### src/rtl/puf_response_collector.sv
// -----------------------------------------------------------------------------
// puf_response_collector
//
// Drives one DelayPUF through a run of consecutive 8-bit challenges. Each
// challenge is evaluated VOTES times (clear, run, settle, sample), the samples
// are majority-voted into one response bit, and the bits are shifted into a
// RESP_BITS-wide response word, first bit ending at the MSB. Bits whose votes
// were not unanimous are counted in unstable_cnt.
//
// Parameters:
//   RESP_BITS  response width, one bit per challenge (1..32)
//   VOTES      evaluations per challenge, odd, 1..15
//   SETTLE     idle cycles between the run pulse and sampling (1..255)
//
// Ports:
//   clk            system clock
//   reset_n        synchronous active-low reset
//   start          begin acquisition (only honoured in IDLE)
//   seed           first challenge, captured on accepted start
//   puf_result     DelayPUF result bit, sampled in SAMPLE
//   puf_reset      active-high DelayPUF reset (CLEAR state)
//   puf_run        one-cycle DelayPUF run pulse (RUN state)
//   puf_challenge  current challenge register
//   response       accumulated voted response
//   unstable_cnt   number of non-unanimous bits
//   busy           acquisition in progress
//   done           one-cycle completion pulse
// -----------------------------------------------------------------------------
module puf_response_collector #(
    parameter int RESP_BITS = 32,
    parameter int VOTES     = 5,
    parameter int SETTLE    = 16
) (
    input  logic                 clk,
    input  logic                 reset_n,
    input  logic                 start,
    input  logic [7:0]           seed,
    input  logic                 puf_result,
    output logic                 puf_reset,
    output logic                 puf_run,
    output logic [7:0]           puf_challenge,
    output logic [RESP_BITS-1:0] response,
    output logic [5:0]           unstable_cnt,
    output logic                 busy,
    output logic                 done
);

    typedef enum logic [2:0] {
        S_IDLE,
        S_CLEAR,
        S_RUN,
        S_SETTLE,
        S_SAMPLE,
        S_COMMIT,
        S_DONE
    } state_t;

    localparam logic [7:0] CLEAR_LAST  = 8'd1;
    localparam logic [7:0] SETTLE_LAST = 8'(SETTLE - 1);
    localparam logic [3:0] VOTES_N     = 4'(VOTES);
    localparam logic [3:0] VOTES_HALF  = 4'(VOTES / 2);
    localparam logic [5:0] BITS_N      = 6'(RESP_BITS);

    state_t               state_q, state_d;
    logic [7:0]           cnt_q, cnt_d;       // cycle counter inside CLEAR / SETTLE
    logic [7:0]           chal_q, chal_d;
    logic [RESP_BITS-1:0] resp_q, resp_d;
    logic [5:0]           unst_q, unst_d;
    logic [5:0]           bits_q, bits_d;
    logic [3:0]           votes_q, votes_d;
    logic [3:0]           ones_q, ones_d;

    logic                 voted_bit;
    logic                 unanimous;
    logic [3:0]           votes_inc;
    logic [5:0]           bits_inc;
    logic [RESP_BITS:0]   shift_w;

    always_comb begin
        state_d   = state_q;
        cnt_d     = cnt_q;
        chal_d    = chal_q;
        resp_d    = resp_q;
        unst_d    = unst_q;
        bits_d    = bits_q;
        votes_d   = votes_q;
        ones_d    = ones_q;

        voted_bit = (ones_q > VOTES_HALF);
        unanimous = (ones_q == 4'd0) || (ones_q == VOTES_N);
        votes_inc = votes_q + 4'd1;
        bits_inc  = bits_q + 6'd1;
        // Concatenate then keep the low RESP_BITS bits so RESP_BITS=1 needs
        // no special-case slice.
        shift_w   = {resp_q, voted_bit};

        case (state_q)
            S_IDLE: begin
                if (start) begin
                    chal_d  = seed;
                    resp_d  = '0;
                    unst_d  = '0;
                    bits_d  = '0;
                    votes_d = '0;
                    ones_d  = '0;
                    cnt_d   = '0;
                    state_d = S_CLEAR;
                end
            end
            S_CLEAR: begin
                if (cnt_q == CLEAR_LAST) begin
                    cnt_d   = '0;
                    state_d = S_RUN;
                end else begin
                    cnt_d = cnt_q + 8'd1;
                end
            end
            S_RUN: begin
                cnt_d   = '0;
                state_d = S_SETTLE;
            end
            S_SETTLE: begin
                if (cnt_q == SETTLE_LAST) begin
                    cnt_d   = '0;
                    state_d = S_SAMPLE;
                end else begin
                    cnt_d = cnt_q + 8'd1;
                end
            end
            S_SAMPLE: begin
                ones_d  = ones_q + {3'b000, puf_result};
                votes_d = votes_inc;
                if (votes_inc == VOTES_N) begin
                    state_d = S_COMMIT;
                end else begin
                    state_d = S_CLEAR;
                end
            end
            S_COMMIT: begin
                resp_d  = shift_w[RESP_BITS-1:0];
                if (!unanimous) begin
                    unst_d = unst_q + 6'd1;
                end
                chal_d  = chal_q + 8'd1;
                votes_d = '0;
                ones_d  = '0;
                bits_d  = bits_inc;
                if (bits_inc == BITS_N) begin
                    state_d = S_DONE;
                end else begin
                    state_d = S_CLEAR;
                end
            end
            S_DONE: begin
                state_d = S_IDLE;
            end
            default: begin
                state_d = S_IDLE;
            end
        endcase
    end

    always_ff @(posedge clk) begin
        if (!reset_n) begin
            state_q <= S_IDLE;
            cnt_q   <= '0;
            chal_q  <= '0;
            resp_q  <= '0;
            unst_q  <= '0;
            bits_q  <= '0;
            votes_q <= '0;
            ones_q  <= '0;
        end else begin
            state_q <= state_d;
            cnt_q   <= cnt_d;
            chal_q  <= chal_d;
            resp_q  <= resp_d;
            unst_q  <= unst_d;
            bits_q  <= bits_d;
            votes_q <= votes_d;
            ones_q  <= ones_d;
        end
    end

    // Control outputs are pure state decodes, so none depend on start or
    // puf_result combinationally.
    assign puf_reset     = (state_q == S_CLEAR);
    assign puf_run       = (state_q == S_RUN);
    assign busy          = (state_q != S_IDLE) && (state_q != S_DONE);
    assign done          = (state_q == S_DONE);
    assign puf_challenge = chal_q;
    assign response      = resp_q;
    assign unstable_cnt  = unst_q;

endmodule

### config.mk
export PLATFORM = ihp-sg13g2
export DESIGN_NAME = puf_response_collector
export DESIGN_NICKNAME = d
export VERILOG_FILES = /design/src/rtl/puf_response_collector.sv
export SDC_FILE = /design/constraint.sdc
export NUM_CORES = 1
export LEC_CHECK = 0
export ABC_CLOCK_PERIOD_IN_PS = 2550
export BUFFER_PORTS_ARGS = -buffer_cell sg13g2_buf_2
export CORE_ASPECT_RATIO = 1.25
export CORE_MARGIN = 20
export CORE_UTILIZATION = 55
export CTS_CLUSTER_DIAMETER = 150
export DETAILED_ROUTE_END_ITERATION = 8
export PLACE_DENSITY_LB_ADDON = 0.05
export SYNTH_ARGS = -nofsm -noshare
export SYNTH_HDL_FRONTEND = slang
export SYNTH_SLANG_ARGS = --single-unit
### constraint.sdc
create_clock -name clk -period 2.55 [get_ports clk]
set_input_delay 0.6375 -clock clk [delete_from_list [all_inputs] [get_ports clk]]
set_output_delay 0.6375 -clock clk [all_outputs]
set_load 0.1 [all_outputs]
; Word-level counts from Yosys, hierarchy flattened
; Index checks and enable logic that the tools add are counted.
[op_classes]
n_reduce_logical = 13
muxes = 21
mul = 0
order_cmp = 1
n_addsub = 6
shift = 0
bitwise = 0
eq_ne = 16
n_div = 0
[op_table]
columns = op, count
row1 = one-hot mux 32 bit (2 select lines), 1
row2 = 2-to-1 mux 32 bit, 1
row3 = 2-to-1 mux 8 bit, 4
row4 = one-hot mux 8 bit (4 select lines), 1
row5 = one-hot mux 4 bit (3 select lines), 2
row6 = one-hot mux 6 bit (2 select lines), 2
row7 = one-hot mux 3 bit (6 select lines), 1
row8 = adder 8 x 1 -> 8 bit (second input constant), 2
row9 = one-hot mux 8 bit (2 select lines), 1
row10 = 2-to-1 mux 3 bit, 5
row11 = adder 6 x 1 -> 6 bit (second input constant), 2
row12 = 2-to-1 mux 6 bit, 2
row13 = == test 3 bit (second input constant), 3
row14 = == test 4 x 3 -> 1 bit (second input constant), 2
row15 = == test 8 x 1 -> 1 bit (second input constant), 1
row16 = == test 8 x 4 -> 1 bit (second input constant), 1
row17 = == test 3 x 2 -> 1 bit (second input constant), 2
row18 = == test 6 bit (second input constant), 1
row19 = != test 2 bit (second input constant), 3
row20 = AND reduction 2 bit, 3
row21 = AND reduction 3 bit, 2
row22 = nonzero test 3 bit, 2
row23 = adder 4 x 1 -> 4 bit, 1
row24 = adder 4 x 1 -> 4 bit (second input constant), 1
row25 = other kinds (11), 11
[totals]
in_bits = 12
latchBits = 0
out_inout_bits = 50
memories = 0
romBits = 0
ram_bits = 0
register_bits = 71

; Logic depth before layout (Yosys ltp)
[logic_depth]
ltp_word = 4
depth_mapped = 7
ltp_nobuf = 5

; Worst setup path before layout
; No wires, ideal clock.
[synth_timing]
kind = register to output
startpoint = reg state_q[1]
endpoint = out done
path_slack_ps = 753
arrival_time_ps = 1159
stages_incl_launch_ff = 5
n_path_buf = 2
required_time_ps = 1913
path_cell_list = dfrbpq_1 > buf_2 > buf_1 > nand2_1 > nor2_1
[synth_between]
elab_chain_len = 1
[synth_rtl]
columns = item, line_no
row1 = "start, declared", 64  ; state_t state_q, state_d;
row2 = "start signal, assigned", 174  ; state_q <= state_d;
row3 = == test 3 bit, 190  ; assign done = (state_q == S_DONE);
row4 = "end, declared", 45  ; output logic done
; No other way between the ends.

; Final worst setup path
[layout_timing]
startpoint = reg state_q[2]
endpoint = out puf_reset
[layout_between]
elab_chain_len = 1
[layout_rtl]
columns = item, line_no
row1 = == test 3 x 1 -> 1 bit, 187  ; assign puf_reset = (state_q == S_CLEAR);
row2 = "end, declared", 39  ; output logic puf_reset,
; No other way between the ends.

==> flow_summary_export.csv <==
group,metric,value,unit
power,ir_worst_vdd,4390,uV
yosys,ys_ff_latch,71,
worst_setup_path,r2r_slack,1.07,ns
die,n_tap_cell,0,
routing,vias_per_cell,5.58,
yosys,synth_area_leaders,"dfrbpq_1 54%, nor2_1 8.0%, a22oi_1 5.8%",
yosys,synth_top_area_cell,"dfrbpq_1",
job,maxCapViolCount,0,
routing,drtIter0Drc,158,
worst_setup_path,critPathSlowestCell,"buf_2",
clocking,insertion_delay,0.33,ns
sta,finalHoldViolCount,0,
status,outcome,"finished, violations left",
clocking,cts_sinks,71,
finish,instances_no_fill,543,
routing,wl_metal4,266,um
routing,wl_metal2,6.97,mm
die,fp.dieH,161,um
sta,post-route-period-util,0.761,
die,core.rowCount,31,
power,power_leakage,252,nW
worst_setup_path,timing.rr.end,"response[27]",
clocking,hold_buffers,0,
grt,overflow,0,
placement,placedCellCount,517,
clocking,path_clk_slew,0.03,ns
grt,grt.metal4_usage,0,
worst_setup_path,worstReg2RegStart,"state_q[2]",
worst_setup_path,critPathCapture,"puf_reset",
die,start_util,0.570,
die,dieWidth,137,um
worst_setup_path,path_cells,"buf_1, nand2b_1, nor2_1, buf_2",
sta,timing.slew.headroom,0.848,
worst_setup_path,cp-start-kind,"flip-flop",
finish,nNetsFinal,548,
worst_setup_path,critPathRequiredTime,1.91,ns
worst_setup_path,crit_type,"flip-flop to primary output",
clocking,htree_levels,4,
yosys,synth.top_cell.area_share,0.543,
finish,drive_above_1_share,0.153,
routing,num_vias,3031,
sta,setup_viol,0,
sta,setup-tns-final,0,ns
sta,worst_pin_slew,0.382,ns
worst_setup_path,cp.arrival,1.30,ns
grt,grt_util_all_layers,0.0807,
sta,fmax,0.515,GHz
yosys,synth_area,6410,um2
placement,gp_congestion,0.534,
sta,rsz0062_at_grt,"false",
yosys,seq_area_frac_synth,0.543,
clocking,cts_resized,0,
routing,drc_errors,0,
routing,wl_metal3,4.90,mm
sta,maxSlewViolCount,0,
finish,syn2layout_area_growth,22.7,%
grt,grt_pass1_vias,3128,
placement,post-place-ws,0.831,ns
routing,final_antenna_net_count,0,
grt,antenna_found_initial,0,
yosys,syn_area_per_cell,16.7,um2
die,dieArea,21900,um2
placement,io_buffers,61,
grt,top_usage_layer,"Metal2",
clocking,cts_tree,"built",
die,core_area,11200,um2
placement,hpwl,9.41,mm
sta,drv_fanout,1,
routing,routedWlPerCell,22.4,um
worst_setup_path,worstSetupEndpointType,"primary output",
grt,grt_max_degree,17,
clocking,cts_setup_buffers,0,
yosys,synth_cell_types,32,
clocking,cts_buffers,17,
worst_setup_path,r2r_cells,8,
grt,grt_pass1_wl,19.9,mm
sta,period_needed,1.94,ns
yosys,ys.warnings.count,1,
grt,metal3_usage,0.116,
clocking,cts_root_buf,"buf_4",
die,io_pins,62,
status,violations,"fanout limit",
yosys,synth_cells,384,
sta,fin_skew,0.00265,ns
grt,grt_use_metal2,0.216,
routing,first_pass_iters,4,
clocking,cts_buffer_depth,2,
sta,postLayoutSetupSlackWorst,0.610,ns
worst_setup_path,cpPeakStageDelay,0.25,ns
worst_setup_path,crit_start,"state_q[2]",
finish,diodes,0,
yosys,synth_flop_cell,"dfrbpq_1",
power,p_per_area,328,nW/um2
worst_setup_path,crit_fanout,8,
routing,finalWirelength,12.1,mm
min_path,min_path_type,"flip-flop to flip-flop",
-- worst min path at each step --
stage                         start   endpoint  slack, ns  depth (start not counted)
after global placement    bits_q[5]  bits_q[5]       0.29                          1
final                      cnt_q[4]   cnt_q[4]       0.30                          2
after floorplan           bits_q[5]  bits_q[5]       0.27                          1
after detailed placement   cnt_q[4]   cnt_q[4]       0.29                          2
after CTS                  cnt_q[4]   cnt_q[4]       0.30                          2
after global routing       cnt_q[4]   cnt_q[4]       0.33                          2
-- cells in the final DEF (no fill, tap or decap), drive strengths merged, types with 2 or more instances in the layout --
master,Yosys,layout
buf,24,104
nor2,72,72
dfrbpq,71,71
tiehi,1,71
a22oi,34,34
a21oi,30,30
nand2,21,21
o21ai,21,21
inv,10,19
nor3,17,17
nand3,13,13
and2,10,10
nor4,9,9
xnor2,8,8
nand4,8,8
xor2,7,7
a21o,5,5
nand2b,4,4
nand3b,4,4
and4,4,4
or2,3,3
and3,3,3
nor2b,2,2
-- worst max-delay path: cells and delay by family, from the launching register on --
kind	cells	cell delay [ns]
DFF	1	0.21
and+or+nand+nor	2	0.36
buffers and inverters	2	0.40
-- cell families (layout without fill, tap and decap cells) --
group / count (synthesis) / count (layout) / share of synthesized area
AND/OR/NAND/NOR: 172 / 172 / 0.233
other: 1 / 71 / 0.00113
AO/OA/AOI/OAI: 91 / 91 / 0.144
flip-flops: 71 / 71 / 0.543
buffers and inverters: 34 / 123 / 0.0456
XOR/XNOR: 15 / 15 / 0.0340
-- Yosys cell counts, drive strengths merged, types with 2 or more instances --
cell type,count
nor4,9
xnor2,8
and2,10
nor2,72
a21oi,30
buf,24
a21o,5
inv,10
or2,3
and3,3
xor2,7
nand3b,4
dfrbpq,71
nor2b,2
o21ai,21
a22oi,34
nand2,21
and4,4
nand3,13
nand2b,4
nand4,8
nor3,17
-- where the power goes --
group,switching (W),internal [W]
sequential,0.0000177,0.00153
clock,0.000304,0.000483
combinational,0.000181,0.0000575
total,0.000503,0.00207
-- metrics by stage --
step | hold WS, ns | power [W] | instance area [um2] | util
CTS | 0.302 | 0.00259 | 7870 | 0.699
floorplan | 0.272 | 0.00175 | 6920 | -
global placement | 0.292 | 0.00180 | 7420 | 0.660
detailed placement | 0.294 | 0.00180 | 7420 | 0.660
finish | 0.305 | 0.00258 | 7870 | 0.699
global route | 0.327 | 0.00266 | 7870 | 0.699
-- per-layer routing --
layer / vias up / share of wire
Metal1: 1643 / -
Metal2: 1327 / 0.57
Metal3: 61 / 0.40
Metal4: 0 / 0.022
Metal5: - / 0
-- sequential cells by signal, indices dropped and copies added (netlist names) --
signal,flops
unstable_cnt,6
puf_challenge,8
cnt_q,8
bits_q,6
ones_q,4
state_q,3
response,32
votes_q,4
-- cell type report --
class	instances	area (um2)
clock buffers	17	392
tie cells	71	515
flip-flops and latches	71	3480
multi-input cells	278	2630
repair buffers	87	744
fillers	543	3380
inverters	10	54.4
clock inverters	9	49.0
Power figures use the tool's default switching activity.
